Note: the PDK is modified. The flow below ran on IHP SG13G2 with a modified .lib file, in which the cells' delays, pin capacitances and power were randomly rescaled. The results are therefore not those of the original IHP SG13G2. The other PDK files (.lef, .gds, wire RC) are unchanged.

`src/rtl/ternary_neuron_pkg.sv`:
```
// Shared types for the ternary neuron accumulator: activation encoding and FSM states.
package ternary_neuron_pkg;

    typedef logic [1:0] act_t;

    localparam act_t ACT_POS  = 2'b01;
    localparam act_t ACT_ZERO = 2'b00;
    localparam act_t ACT_NEG  = 2'b11;

    typedef enum logic [1:0] {
        IDLE,
        ACC,
        OUT
    } state_t;

endpackage

```
`src/rtl/ternary_neuron_acc_sat_add.sv`:
```
// Signed saturating adder: ACC_W-bit accumulator plus an (ACC_W+1)-bit signed delta.
module sat_add_s #(
    parameter int ACC_W = 8
) (
    input  logic signed [ACC_W-1:0] a_i,
    input  logic signed [ACC_W:0]   b_i,
    output logic signed [ACC_W-1:0] sum_o,
    output logic                    sat_o
);

    localparam logic signed [ACC_W+1:0] MAXV = (ACC_W+2)'((1 << (ACC_W-1)) - 1);
    localparam logic signed [ACC_W+1:0] MINV = -MAXV - (ACC_W+2)'(1);

    logic signed [ACC_W+1:0] full;

    always_comb begin
        full  = {{2{a_i[ACC_W-1]}}, a_i} + {b_i[ACC_W], b_i};
        sum_o = full[ACC_W-1:0];
        sat_o = 1'b0;
        if (full > MAXV) begin
            sum_o = {1'b0, {(ACC_W-1){1'b1}}};
            sat_o = 1'b1;
        end else if (full < MINV) begin
            sum_o = {1'b1, {(ACC_W-1){1'b0}}};
            sat_o = 1'b1;
        end
    end

endmodule

```
`src/rtl/ternary_neuron_acc.sv`:
```
// Accumulates pc_pos - pc_neg over N_BEATS beats per frame and emits a thresholded
// ternary activation with saturation and framing-error flags over valid/ready.
module ternary_neuron_acc
    import ternary_neuron_pkg::*;
#(
    parameter int PC_W    = 5,
    parameter int N_BEATS = 4,
    parameter int ACC_W   = 8
) (
    input  logic                    clk,
    input  logic                    rst_n,
    input  logic                    in_valid,
    output logic                    in_ready,
    input  logic [PC_W-1:0]         pc_pos,
    input  logic [PC_W-1:0]         pc_neg,
    input  logic                    in_last,
    input  logic signed [ACC_W-1:0] thr_hi,
    input  logic signed [ACC_W-1:0] thr_lo,
    output logic                    out_valid,
    input  logic                    out_ready,
    output logic [1:0]              out_act,
    output logic signed [ACC_W-1:0] out_sum,
    output logic                    out_sat,
    output logic                    out_err
);

    localparam int CNT_W = $clog2(N_BEATS + 1);
    localparam logic [CNT_W-1:0] LAST_BEAT = CNT_W'(N_BEATS);

    state_t                  state_q, state_d;
    logic [CNT_W-1:0]        beat_cnt_q, beat_cnt_d, beat_num;
    logic signed [ACC_W-1:0] acc_q, acc_d;
    logic signed [ACC_W-1:0] thr_hi_q, thr_hi_d, thr_lo_q, thr_lo_d;
    logic signed [ACC_W-1:0] thr_hi_eff, thr_lo_eff;
    logic signed [ACC_W-1:0] add_a, add_sum;
    logic signed [ACC_W-1:0] out_sum_q, out_sum_d;
    logic signed [ACC_W:0]   delta;
    act_t                    out_act_q, out_act_d;
    logic                    add_sat;
    logic                    sat_q, sat_d, err_q, err_d;
    logic                    out_sat_q, out_sat_d, out_err_q, out_err_d;
    logic                    accept, first, final_beat;

    assign in_ready   = (state_q != OUT);
    assign out_valid  = (state_q == OUT);
    assign out_act    = out_act_q;
    assign out_sum    = out_sum_q;
    assign out_sat    = out_sat_q;
    assign out_err    = out_err_q;

    assign accept     = in_valid & in_ready;
    assign first      = (state_q == IDLE);
    assign beat_num   = first ? CNT_W'(1) : beat_cnt_q + CNT_W'(1);
    assign final_beat = (beat_num == LAST_BEAT);

    // Zero-extend both counts before subtracting so values above 22 still sum exactly.
    assign delta      = $signed((ACC_W+1)'(pc_pos)) - $signed((ACC_W+1)'(pc_neg));
    assign add_a      = first ? '0 : acc_q;
    assign thr_hi_eff = first ? thr_hi : thr_hi_q;
    assign thr_lo_eff = first ? thr_lo : thr_lo_q;

    sat_add_s #(.ACC_W(ACC_W)) u_sat_add (
        .a_i   (add_a),
        .b_i   (delta),
        .sum_o (add_sum),
        .sat_o (add_sat)
    );

    always_comb begin
        state_d = state_q;
        case (state_q)
            IDLE:    if (accept) state_d = final_beat ? OUT : ACC;
            ACC:     if (accept && final_beat) state_d = OUT;
            OUT:     if (out_ready) state_d = IDLE;
            default: state_d = IDLE;
        endcase
    end

    always_comb begin
        beat_cnt_d = beat_cnt_q;
        acc_d      = acc_q;
        thr_hi_d   = thr_hi_q;
        thr_lo_d   = thr_lo_q;
        sat_d      = sat_q;
        err_d      = err_q;
        out_sum_d  = out_sum_q;
        out_act_d  = out_act_q;
        out_sat_d  = out_sat_q;
        out_err_d  = out_err_q;
        if (accept) begin
            acc_d      = add_sum;
            beat_cnt_d = final_beat ? '0 : beat_num;
            sat_d      = (first ? 1'b0 : sat_q) | add_sat;
            err_d      = (first ? 1'b0 : err_q) | (in_last != final_beat);
            if (first) begin
                thr_hi_d = thr_hi;
                thr_lo_d = thr_lo;
            end
            if (final_beat) begin
                out_sum_d = add_sum;
                out_sat_d = sat_d;
                out_err_d = err_d;
                if (add_sum > thr_hi_eff)      out_act_d = ACT_POS;
                else if (add_sum < thr_lo_eff) out_act_d = ACT_NEG;
                else                           out_act_d = ACT_ZERO;
            end
        end
    end

    always_ff @(posedge clk) begin
        if (!rst_n) begin
            state_q    <= IDLE;
            beat_cnt_q <= '0;
            acc_q      <= '0;
            thr_hi_q   <= '0;
            thr_lo_q   <= '0;
            sat_q      <= 1'b0;
            err_q      <= 1'b0;
            out_sum_q  <= '0;
            out_act_q  <= ACT_ZERO;
            out_sat_q  <= 1'b0;
            out_err_q  <= 1'b0;
        end else begin
            state_q    <= state_d;
            beat_cnt_q <= beat_cnt_d;
            acc_q      <= acc_d;
            thr_hi_q   <= thr_hi_d;
            thr_lo_q   <= thr_lo_d;
            sat_q      <= sat_d;
            err_q      <= err_d;
            out_sum_q  <= out_sum_d;
            out_act_q  <= out_act_d;
            out_sat_q  <= out_sat_d;
            out_err_q  <= out_err_d;
        end
    end

endmodule

```
`config.mk`:
```
export PLATFORM = ihp-sg13g2
export DESIGN_NAME = ternary_neuron_acc
export DESIGN_NICKNAME = d
export VERILOG_FILES = /design/src/rtl/ternary_neuron_pkg.sv /design/src/rtl/ternary_neuron_acc_sat_add.sv /design/src/rtl/ternary_neuron_acc.sv
export SDC_FILE = /design/constraint.sdc
export NUM_CORES = 1
export LEC_CHECK = 0
export BUFFER_PORTS_ARGS = -buffer_cell sg13g2_buf_2
export CAP_MARGIN = 0
export CORE_ASPECT_RATIO = 0.75
export CORE_MARGIN = 17
export CORE_UTILIZATION = 35
export CTS_CLUSTER_DIAMETER = 100
export DETAILED_ROUTE_END_ITERATION = 12
export HOLD_SLACK_MARGIN = 0.1
export LIB_FILES = /design/modified/sg13g2_stdcell_typ_1p20V_25C.lib
export PLACE_DENSITY_LB_ADDON = 0.05
export SKIP_CTS_REPAIR_TIMING = 1
export SLEW_MARGIN = 30
export SYNTH_ARGS = -nofsm -noshare
export SYNTH_HDL_FRONTEND = slang
export SYNTH_SLANG_ARGS = --single-unit
```
`constraint.sdc`:
```
create_clock -name clk -period 5.6 [get_ports clk]
set_input_delay 1.68 -clock clk [delete_from_list [all_inputs] [get_ports clk]]
set_output_delay 1.68 -clock clk [all_outputs]
set_load 0.02 [all_outputs]
```
`ihp-sg13g2_excerpts/config.mk`:
```
# Some lines of ihp-sg13g2/config.mk
# The design's config.mk overrides what is set with ?=.
export DONT_USE_CELLS += \
sg13g2_lgcp_1 \
sg13g2_sighold \
sg13g2_slgcp_1 \
sg13g2_dfrbp_2
export IO_PLACER_V ?= Metal2
export IO_PLACER_H ?= Metal3
export MIN_ROUTING_LAYER    ?= Metal2
export MAX_ROUTING_LAYER    ?= Metal5
```
`ihp-sg13g2_excerpts/tech.lef`:
```
# Some lines of ihp-sg13g2/lef/sg13g2_tech.lef
LAYER Metal2
  TYPE ROUTING ;
  DIRECTION VERTICAL ;
  PITCH 0.48 ;
  WIDTH 0.20 ;
END Metal2
LAYER Metal3
  TYPE ROUTING ;
  DIRECTION HORIZONTAL ;
  PITCH 0.42 ;
  WIDTH 0.20 ;
END Metal3
LAYER Metal4
  TYPE ROUTING ;
  DIRECTION VERTICAL ;
  PITCH 0.48 ;
  WIDTH 0.20 ;
END Metal4
LAYER Metal5
  TYPE ROUTING ;
  DIRECTION HORIZONTAL ;
  PITCH 0.42 ;
  WIDTH 0.20 ;
END Metal5
# Some lines of ihp-sg13g2/lef/sg13g2_stdcell.lef
SITE CoreSite
  CLASS CORE ;
  SIZE 0.48 BY 3.78 ;
END CoreSite
```
`ihp-sg13g2_excerpts/setRC.tcl`:
```
# Some lines of ihp-sg13g2/setRC.tcl
# Resistance in kohm and capacitance in pF, per um of wire. Final timing uses extracted values instead.
set_layer_rc -layer Metal2 -resistance 2.53519E-03 -capacitance 1.69121E-04
set_layer_rc -layer Metal3 -resistance 1.54329E-03 -capacitance 1.82832E-04
set_layer_rc -layer Metal4 -resistance 6.31424E-04 -capacitance 1.66454E-04
set_layer_rc -layer Metal5 -resistance 6.84051E-04 -capacitance 8.57431E-05
set_wire_rc -signal -resistance 2.07259E-03 -capacitance 1.73072E-04
set_wire_rc -clock -resistance 2.48603E-03 -capacitance 1.44812E-04
```
`ihp-sg13g2_excerpts/modified/cells.lib`:
```
/* modified .lib: these are not the original PDK's values */
/* Excerpt of the modified library that the flow read. It holds, for a selection of cell families,
   the type with the most instances after synthesis. It also covers part of the worst setup path
   after synthesis. Delay tables are given for some arcs of that path, cut to the rows and columns
   near its slews and loads. Of an arc's conditions, only those that set its delay on the path are
   kept. Further tables are examples, with their first few index points only. Other cells,
   attributes and tables are omitted. */
/* /design/modified/sg13g2_stdcell_typ_1p20V_25C.lib (modified) */
library (sg13g2_stdcell_typ_1p20V_25C) {
  delay_model : table_lookup;
  capacitive_load_unit (1,pf);
  leakage_power_unit : "1pW";
  time_unit : "1ns";
  voltage_unit : "1V";
  nom_voltage : 1.2;
  power_lut_template (POWER_7x7ds1) {
    variable_1 : input_transition_time;
    variable_2 : total_output_net_capacitance;
  }
  lu_table_template (TIMING_DELAY_7x7ds1) {
    variable_1 : input_net_transition;
    variable_2 : total_output_net_capacitance;
  }
  power_lut_template (passive_POWER_7x1ds1) {
    variable_1 : input_transition_time;
  }
  cell (sg13g2_a21oi_1) {
    area : 9.072;
    cell_leakage_power : 54.949;
    pin (Y) {
      direction : "output";
      function : "!((A1*A2)+B1)";
      max_capacitance : 0.3;
      internal_power () {
        related_pin : "B1";
        rise_power (POWER_7x7ds1) {
          index_1 ("0.0186, 0.0966");
          index_2 ("0.001, 0.0234");
          values ( \
            "0.00136696, 0.0016397", \
            "0.00133073, 0.00148801" \
          );
        }
      }
    }
    pin (A1) {
      direction : "input";
      capacitance : 0.00265225;
    }
    pin (A2) {
      direction : "input";
      capacitance : 0.00268355;
    }
    pin (B1) {
      direction : "input";
      capacitance : 0.0025329;
    }
  }
  cell (sg13g2_a221oi_1) {
    area : 14.5152;
    pin (Y) {
      direction : "output";
      function : "!((A1*A2)+(B1*B2)+C1)";
      max_capacitance : 0.3;
      timing () {
        related_pin : "B2";
        timing_sense : negative_unate;
        timing_type : combinational;
        when : "(A1 * !A2 * B1 * !C1)";
        cell_rise (TIMING_DELAY_7x7ds1) {
          index_1 ("0.0186, 0.0966, 0.174");
          index_2 ("0.001, 0.0234");
          values ( \
            "0.0783553, 0.224037", \
            "0.0994749, 0.246441", \
            "0.114967, 0.265969" \
          );
        }
      }
    }
    pin (A1) {
      direction : "input";
      capacitance : 0.00261056;
    }
    pin (A2) {
      direction : "input";
      capacitance : 0.00264217;
    }
    pin (B1) {
      direction : "input";
      capacitance : 0.00257359;
    }
    pin (B2) {
      direction : "input";
      capacitance : 0.00265812;
    }
    pin (C1) {
      direction : "input";
      capacitance : 0.00251319;
    }
  }
  cell (sg13g2_and2_1) {
    area : 9.072;
    cell_leakage_power : 72.9333;
    pin (X) {
      direction : "output";
      function : "(A*B)";
      max_capacitance : 0.3;
      timing () {
        related_pin : "A";
        timing_sense : positive_unate;
        timing_type : combinational;
        cell_fall (TIMING_DELAY_7x7ds1) {
          index_1 ("0.0186, 0.0966");
          index_2 ("0.001, 0.0234");
          values ( \
            "0.0529977, 0.10556", \
            "0.0845412, 0.138414" \
          );
        }
      }
    }
    pin (A) {
      direction : "input";
      capacitance : 0.00244086;
    }
    pin (B) {
      direction : "input";
      capacitance : 0.00243468;
    }
  }
  cell (sg13g2_buf_1) {
    area : 7.2576;
    cell_leakage_power : 43.0236;
    pin (X) {
      direction : "output";
      function : "A";
      max_capacitance : 0.3;
    }
    pin (A) {
      direction : "input";
      capacitance : 0.00185598;
    }
  }
  cell (sg13g2_buf_2) {
    area : 9.072;
    pin (X) {
      direction : "output";
      function : "A";
      max_capacitance : 0.6;
      timing () {
        related_pin : "A";
        timing_sense : positive_unate;
        timing_type : combinational;
        cell_rise (TIMING_DELAY_7x7ds1) {
          index_1 ("0.0186, 0.0966");
          index_2 ("0.001, 0.0468");
          values ( \
            "0.0588717, 0.132512", \
            "0.0981838, 0.172959" \
          );
        }
      }
    }
    pin (A) {
      direction : "input";
      capacitance : 0.00214779;
    }
  }
  cell (sg13g2_dfrbpq_1) {
    area : 48.9888;
    cell_leakage_power : 224.627;
    pin (Q) {
      direction : "output";
      function : "IQ";
      max_capacitance : 0.3;
      timing () {
        related_pin : "CLK";
        timing_sense : non_unate;
        timing_type : rising_edge;
        cell_rise (TIMING_DELAY_7x7ds1) {
          index_1 ("0.0186, 0.0966, 0.174");
          index_2 ("0.001, 0.0234, 0.039");
          values ( \
            "0.161001, 0.228203, 0.272818", \
            "0.199699, 0.267493, 0.312228", \
            "0.226139, 0.293807, 0.338531" \
          );
        }
      }
    }
    pin (CLK) {
      direction : "input";
      capacitance : 0.00240962;
      internal_power () {
        rise_power (passive_POWER_7x1ds1) {
          index_1 ("0.0186, 0.0966");
          values ( \
            "0.00894791, 0.00863501" \
          );
        }
      }
    }
    pin (D) {
      direction : "input";
      capacitance : 0.00123507;
    }
    pin (RESET_B) {
      direction : "input";
      capacitance : 0.00442539;
    }
    ff (IQ,IQN) {
      clear : "RESET_B'";
      clocked_on : "CLK";
      next_state : "D";
    }
  }
  cell (sg13g2_inv_1) {
    area : 5.4432;
    cell_leakage_power : 32.7617;
    pin (Y) {
      direction : "output";
      function : "!(A)";
      max_capacitance : 0.3;
      timing () {
        related_pin : "A";
        timing_sense : negative_unate;
        timing_type : combinational;
        cell_rise (TIMING_DELAY_7x7ds1) {
          index_1 ("0.0186, 0.0966");
          index_2 ("0.001, 0.0234");
          values ( \
            "0.0131614, 0.054334", \
            "0.0254934, 0.0815226" \
          );
        }
      }
    }
    pin (A) {
      direction : "input";
      capacitance : 0.00312552;
    }
  }
  cell (sg13g2_mux2_1) {
    area : 18.144;
    cell_leakage_power : 135.486;
    pin (X) {
      direction : "output";
      function : "(!S*A0)+(S*A1)";
      max_capacitance : 0.3;
      timing () {
        related_pin : "A0";
        timing_sense : positive_unate;
        timing_type : combinational;
        cell_rise (TIMING_DELAY_7x7ds1) {
          index_1 ("0.0186, 0.0966, 0.174");
          index_2 ("0.001, 0.0234, 0.039");
          values ( \
            "0.0606548, 0.114873, 0.148953", \
            "0.08792, 0.142394, 0.176548", \
            "0.106474, 0.161633, 0.195897" \
          );
        }
      }
    }
    pin (A0) {
      direction : "input";
      capacitance : 0.00255811;
    }
    pin (A1) {
      direction : "input";
      capacitance : 0.00265384;
    }
    pin (S) {
      direction : "input";
      capacitance : 0.00464629;
    }
  }
  cell (sg13g2_nand2_1) {
    area : 7.2576;
    cell_leakage_power : 54.4346;
    pin (Y) {
      direction : "output";
      function : "!(A*B)";
      max_capacitance : 0.3;
    }
    pin (A) {
      direction : "input";
      capacitance : 0.00343426;
    }
    pin (B) {
      direction : "input";
      capacitance : 0.00354396;
    }
  }
  cell (sg13g2_nand4_1) {
    area : 10.8864;
    pin (Y) {
      direction : "output";
      function : "!(A*B*C*D)";
      max_capacitance : 0.3;
      timing () {
        related_pin : "D";
        timing_sense : negative_unate;
        timing_type : combinational;
        cell_fall (TIMING_DELAY_7x7ds1) {
          index_1 ("0.0186, 0.0966");
          index_2 ("0.001, 0.0234");
          values ( \
            "0.0481147, 0.151316", \
            "0.0631005, 0.168191" \
          );
        }
      }
    }
    pin (A) {
      direction : "input";
      capacitance : 0.00341653;
    }
    pin (B) {
      direction : "input";
      capacitance : 0.0035823;
    }
    pin (C) {
      direction : "input";
      capacitance : 0.00360459;
    }
    pin (D) {
      direction : "input";
      capacitance : 0.00356921;
    }
  }
  cell (sg13g2_nor2_1) {
    area : 7.2576;
    cell_leakage_power : 47.2664;
    pin (Y) {
      direction : "output";
      function : "!(A+B)";
      max_capacitance : 0.3;
      timing () {
        related_pin : "A";
        timing_sense : negative_unate;
        timing_type : combinational;
        cell_rise (TIMING_DELAY_7x7ds1) {
          index_1 ("0.0186, 0.0966, 0.174");
          index_2 ("0.001, 0.0234, 0.039");
          values ( \
            "0.039431, 0.162542, 0.246934", \
            "0.061674, 0.191798, 0.276474", \
            "0.0737599, 0.217324, 0.30308" \
          );
        }
      }
    }
    pin (A) {
      direction : "input";
      capacitance : 0.0031319;
    }
    pin (B) {
      direction : "input";
      capacitance : 0.00300663;
    }
  }
  cell (sg13g2_o21ai_1) {
    area : 9.072;
    cell_leakage_power : 72.1848;
    pin (Y) {
      direction : "output";
      function : "!((A1+A2)*B1)";
      max_capacitance : 0.3;
      timing () {
        related_pin : "A2";
        timing_sense : negative_unate;
        timing_type : combinational;
        cell_rise (TIMING_DELAY_7x7ds1) {
          index_1 ("0.0186, 0.0966");
          index_2 ("0.001, 0.0234");
          values ( \
            "0.057899, 0.2142", \
            "0.0870184, 0.249472" \
          );
        }
      }
      internal_power () {
        related_pin : "B1";
        rise_power (POWER_7x7ds1) {
          index_1 ("0.0186, 0.0966, 0.174");
          index_2 ("0.001, 0.0234, 0.039");
          values ( \
            "0.00138091, 0.00179967, 0.00179346", \
            "0.00125586, 0.00160722, 0.00163899", \
            "0.00137676, 0.00148926, 0.00160045" \
          );
        }
      }
    }
    pin (A1) {
      direction : "input";
      capacitance : 0.00377614;
    }
    pin (A2) {
      direction : "input";
      capacitance : 0.00374147;
    }
    pin (B1) {
      direction : "input";
      capacitance : 0.00359479;
    }
  }
  cell (sg13g2_or2_1) {
    area : 9.072;
    cell_leakage_power : 43.6601;
    pin (X) {
      direction : "output";
      function : "(A+B)";
      max_capacitance : 0.3;
    }
    pin (A) {
      direction : "input";
      capacitance : 0.00207375;
    }
    pin (B) {
      direction : "input";
      capacitance : 0.00192958;
    }
  }
  cell (sg13g2_or3_1) {
    area : 12.7008;
    pin (X) {
      direction : "output";
      function : "(A+B+C)";
      max_capacitance : 0.3;
      timing () {
        related_pin : "C";
        timing_sense : positive_unate;
        timing_type : combinational;
        cell_rise (TIMING_DELAY_7x7ds1) {
          index_1 ("0.0966, 0.174, 0.3294");
          index_2 ("0.001, 0.0234");
          values ( \
            "0.084309, 0.145298", \
            "0.105032, 0.167099", \
            "0.134208, 0.199462" \
          );
        }
      }
    }
    pin (A) {
      direction : "input";
      capacitance : 0.00217915;
    }
    pin (B) {
      direction : "input";
      capacitance : 0.00212321;
    }
    pin (C) {
      direction : "input";
      capacitance : 0.00201859;
    }
  }
  cell (sg13g2_tiehi) {
    area : 7.2576;
    cell_leakage_power : 28.4524;
    pin (L_HI) {
      direction : "output";
      function : "1";
    }
  }
  cell (sg13g2_xnor2_1) {
    area : 14.5152;
    cell_leakage_power : 116.86;
    pin (Y) {
      direction : "output";
      function : "!(A^B)";
      max_capacitance : 0.3;
      timing () {
        related_pin : "A";
        timing_sense : non_unate;
        timing_type : combinational;
        cell_rise (TIMING_DELAY_7x7ds1) {
          index_1 ("0.0186, 0.0966, 0.174");
          index_2 ("0.001, 0.0234, 0.039");
          values ( \
            "0.0451488, 0.154724, 0.229368", \
            "0.0680084, 0.181424, 0.25637", \
            "0.0822092, 0.204485, 0.280078" \
          );
        }
      }
    }
    pin (A) {
      direction : "input";
      capacitance : 0.00579044;
    }
    pin (B) {
      direction : "input";
      capacitance : 0.00524096;
    }
  }
}
```
(results with the modified .lib)
**Use of the excerpt's cells after synthesis**

Instances and area:

| library cell | number | total area (um^2) |
|---|---|---|
| a21oi_1 | 63 | 571.5 |
| o21ai_1 | 57 | 517.1 |
| nor2_1 | 55 | 399.2 |
| dfrbpq_1 | 43 | 2106.5 |
| nand2_1 | 42 | 304.8 |
| buf_1 | 29 | 210.5 |
| nand4_1 | 19 | 206.8 |
| inv_1 | 18 | 98.0 |
| a221oi_1 | 16 | 232.2 |
| and2_1 | 16 | 145.2 |
| mux2_1 | 13 | 235.9 |
| xnor2_1 | 13 | 188.7 |
| or2_1 | 8 | 72.6 |
| buf_2 | 7 | 63.5 |
| or3_1 | 3 | 38.1 |
| tiehi | 1 | 7.3 |
| other types (19) | 110 | 1264.4 |
| all cells | 513 | 6662.2 |

**Cell delays on the worst setup path before layout**

OpenSTA, ideal clock, no wires.

- Kind: input port to flip-flop
- Input arrival: 1.6800 ns

Arc by arc:

| library cell | arc | transitions | slew at the input (ns) | load capacitance (pF) | cell delay (ns) |
|---|---|---|---|---|---|
| nand2b_1 | A_N -> Y | fall -> fall | 0.0000 | 0.0052 | 0.0424 |
| a221oi_1 | B2 -> Y | fall -> rise | 0.0262 | 0.0121 | 0.1526 |
| or3_1 | C -> X | rise -> rise | 0.1592 | 0.0022 | 0.1043 |
| buf_2 | A -> X | rise -> rise | 0.0239 | 0.0125 | 0.0801 |
| a21o_2 | A2 -> X | rise -> rise | 0.0394 | 0.0071 | 0.0800 |
| buf_8 | A -> X | rise -> rise | 0.0245 | 0.0168 | 0.0682 |
| nand4_1 | C -> Y | rise -> fall | 0.0234 | 0.0122 | 0.0987 |
| and3_1 | A -> X | fall -> fall | 0.1036 | 0.0069 | 0.1058 |
| buf_8 | A -> X | fall -> fall | 0.0327 | 0.0172 | 0.0793 |
| o21ai_1 | A2 -> Y | fall -> rise | 0.0237 | 0.0037 | 0.0788 |
| nand4_1 | D -> Y | rise -> fall | 0.0767 | 0.0085 | 0.0941 |
| and2_1 | A -> X | fall -> fall | 0.0771 | 0.0084 | 0.0945 |
| and2_1 | B -> X | fall -> fall | 0.0356 | 0.0026 | 0.0689 |
| a221oi_1 | B2 -> Y | fall -> rise | 0.0192 | 0.0061 | 0.1120 |
| and4_1 | D -> X | rise -> rise | 0.1067 | 0.0025 | 0.1654 |
| a21o_1 | A2 -> X | rise -> rise | 0.0350 | 0.0012 | 0.0675 |

- Arrival: 3.1724 ns
- Required time: 5.4822 ns
- Path slack: 2.3099 ns

(results with the modified .lib)
==> flow_summary.json <==
{
  "result_of_the_run": "complete, no violations",
  "post-route-period-util": 0.639,
  "drt_first_iter_violations": 161,
  "die_span_in_x_microns": 193,
  "wirelength_mm": 14.8,
  "grt_start_max_net_pins": 9,
  "timing.final.crit_period_ns": 3.58,
  "worstPathMaxFanout": 8,
  "fanout_violations": 0,
  "wire_length_of_the_first_global_routing_pass_mm": 23.8,
  "max-slew-margin-rel": 0.830,
  "ir_worst_vdd_v": 0.00119,
  "antenna_found_initial": 0,
  "post_synth_main_area_contributors": "dfrbpq_1, a21oi_1, o21ai_1, nor2_1, nand2_1",
  "cp-end-kind": "register",
  "firstDrtPassIters": 4,
  "number_of_endpoints_failing_setup_at_the_final_stage": 0,
  "dr_vias_cell": 6.07,
  "synth_cell_types": 35,
  "initial_utilization": 0.358,
  "skew_ns": 0.00353,
  "power_frac_comb": 0.258,
  "worst_skew_pair.late_latency_ns": 0.18,
  "gr-usage-all-layers": 0.0687,
  "mappedNetlistArea_sq_um": 6660,
  "design_power_total_mw": 0.709,
  "yosys.area.top_type": "dfrbpq_1",
  "y_dimension_of_the_die_microns": 153,
  "library_cell_used_as_clock_root_buffer": "buf_8",
  "antenna_cells_inserted": 0,
  "antenna_left": 0,
  "p_leak_nw": 350,
  "ratio_of_cells_with_drive_above_1_in_the_final_layout": 0.112,
  "placement_rows": 31,
  "setup.worst_path.start_class": "input pin",
  "routabilityCongestion": 0.479,
  "placed_cells_incl_taps": 593,
  "portBuffers": 44,
  "post_synthesis_sequential_area_ratio": 0.316,
  "p_sw_mw": 0.214,
  "ios": 45,
  "numClockSinks": 43,
  "core_region_area_sq_um": 18600,
  "synthFlopType": "dfrbpq_1",
  "grt-ovfl-total": 0,
  "worstHoldPathType": "reg2reg",
  "first_global_vias": 3734,
  "worst_pin_slew_ns": 0.427,
  "worstSetupPathType": "in2reg",
  "power_density_nw_per_um2": 95.3,
  "clock_tree.buffer_depth": 2,
  "routedWlPerCell_microns": 24.5,
  "power.clock.fraction": 0.235,
  "htree_levels": 3,
  "timing.fmax_mhz": 280,
  "route.vias.total": 3682,
  "yosysWarningCount": 1,
  "tritoncts.num_buffers": 9,
  "clkSlewWorstSetupHoldPaths_ns": 0.03,
  "power.switching_fraction": 0.302,
  "worstPathRequired_ns": 5.66,
  "areaGrowthSynthToFinish_pct": 11.7,
  "share_of_the_synthesized_area_in_the_top_cell_type": 0.316,
  "synth.ff_latch_count": 43,
  "final_max_slew_viol_count": 0,
  "max-cap-violations": 0,
  "netlist_instances": 513,
  "cts_tree": "done",
  "pwr-share-seq": 0.508,
  "final-hold-violation-count": 0,
  "finish.net_count": 635,
  "rsz0062_at_grt": "no",
  "hpwlAfterDp_mm": 12.0,
  "syn_avg_cell_area_sq_um": 13.0,
  "worstPathArrival_ns": 3.64,
  "remaining_drc_errors": 0,
  "fp.dieArea_sq_um": 29700,
  "taps": 0,
  "cell_internal_pwr_mw": 0.495,
  "yosysMostFrequentCell": "a21oi_1",
  "yosys-top-cells-count": "a21oi_1, o21ai_1, nor2_1, dfrbpq_1, nand2_1",
  "finalSetupTns_ns": 0,
  "final-instance-count-excl-fill": 607
}
[sequential cells by signal (all words and copies together), names as in the netlist]
signal,count
acc_q,8
beat_cnt_q,3
err_q,1
out_act,2
out_err,1
out_sat,1
out_sum,8
sat_q,1
state_q,2
thr_hi_q,8
thr_lo_q,8
[layout by cell type (no fill, tap or decap), types with 3 or more instances in the layout]
cell type / instances
nand4_1: 19
xnor2_1: 13
a221oi_1: 16
or3_1: 3
buf_8: 9
a21o_1: 8
nor2b_1: 17
nand2b_1: 12
and2_1: 16
tiehi: 43
inv_1: 18
nor4_1: 4
nor2_1: 55
mux2_1: 13
and3_1: 6
o21ai_1: 57
nand2_1: 42
or2_1: 8
nor3_2: 3
xor2_1: 3
nor3_1: 23
buf_2: 49
buf_1: 37
dfrbpq_1: 43
a22oi_1: 6
nand3_1: 12
a21oi_1: 63
[cells by family (layout without fill, tap and decap cells)]
group / after synthesis / after routing / share of synthesized area
and+or+nand+nor: 226 / 226 / 0.300
DFF: 43 / 43 / 0.316
buffers and inverters: 61 / 113 / 0.0825
xor gates and xnor gates: 16 / 16 / 0.0349
other: 1 / 43 / 0.00109
AOI/OAI and AO/OA: 153 / 153 / 0.230
muxes: 13 / 13 / 0.0354
[metal layers]
| metal | track usage | wire, microns | vias up |
|---|---|---|---|
| Metal3 | 0.120 | 7030 | 59 |
| Metal2 | 0.158 | 7480 | 1642 |
| Metal5 | 0 | 0 | - |
| Metal1 | - | - | 1981 |
| Metal4 | 0 | 335 | 0 |
[worst paths after layout]
check / from / end / slack, ns / cells past startpoint
hold / removal: beat_cnt_q[2]$_SDFFE_PN0P_ / beat_cnt_q[2]$_SDFFE_PN0P_ / 0.28 / 2
hold reg to reg: beat_cnt_q[2]$_SDFFE_PN0P_ / beat_cnt_q[2]$_SDFFE_PN0P_ / 0.28 / 2
setup reg to reg: state_q[1]$_SDFFE_PN0P_ / out_act[1]$_SDFFE_PN0P_ / 3.30 / 15
setup / recovery: pc_pos[1] / out_act[1]$_SDFFE_PN0P_ / 2.02 / 16
[power by group through the flow]
stage | clock [mW] | sequential, mW | combinational (mW)
after floorplan | 0 | 0.358 | 0.143
after global placement | 0 | 0.363 | 0.181
after detailed placement | 0 | 0.363 | 0.182
after CTS | 0.178 | 0.360 | 0.183
after global routing | 0.190 | 0.362 | 0.207
final | 0.166 | 0.360 | 0.183
[worst max-delay path, cell delays in order]
cell,delay [ns]
buf_2,0.07
nor2b_1,0.07
a21oi_1,0.17
mux2_1,0.18
a21oi_2,0.04
o21ai_1,0.10
buf_1,0.18
nand3_1,0.05
buf_1,0.19
nand4_1,0.10
a221oi_1,0.31
a221oi_1,0.13
or3_1,0.15
o21ai_1,0.10
a21oi_2,0.04
a21o_1,0.07
[area by class of cell]
cell class	instances	area [sq um]
multi-input cells	408	4000
inverters	18	98.0
tie cells	43	312
repair buffers	81	668
fillers	1252	11200
clock buffers	14	258
flip-flops and latches	43	2110
[per-stage QoR]
stage | util | area, sq um | hold slack [ns] | setup WS [ns]
after detailed placement | 0.386 | 7180 | 0.269 | 1.83
after floorplan | - | 6970 | 0.245 | 2.31
after global placement | 0.386 | 7180 | 0.257 | 1.87
after global routing | 0.400 | 7440 | 0.291 | 1.87
after CTS | 0.400 | 7440 | 0.277 | 2.03
final | 0.400 | 7440 | 0.275 | 2.02
Power figures use the tool's default switching activity.
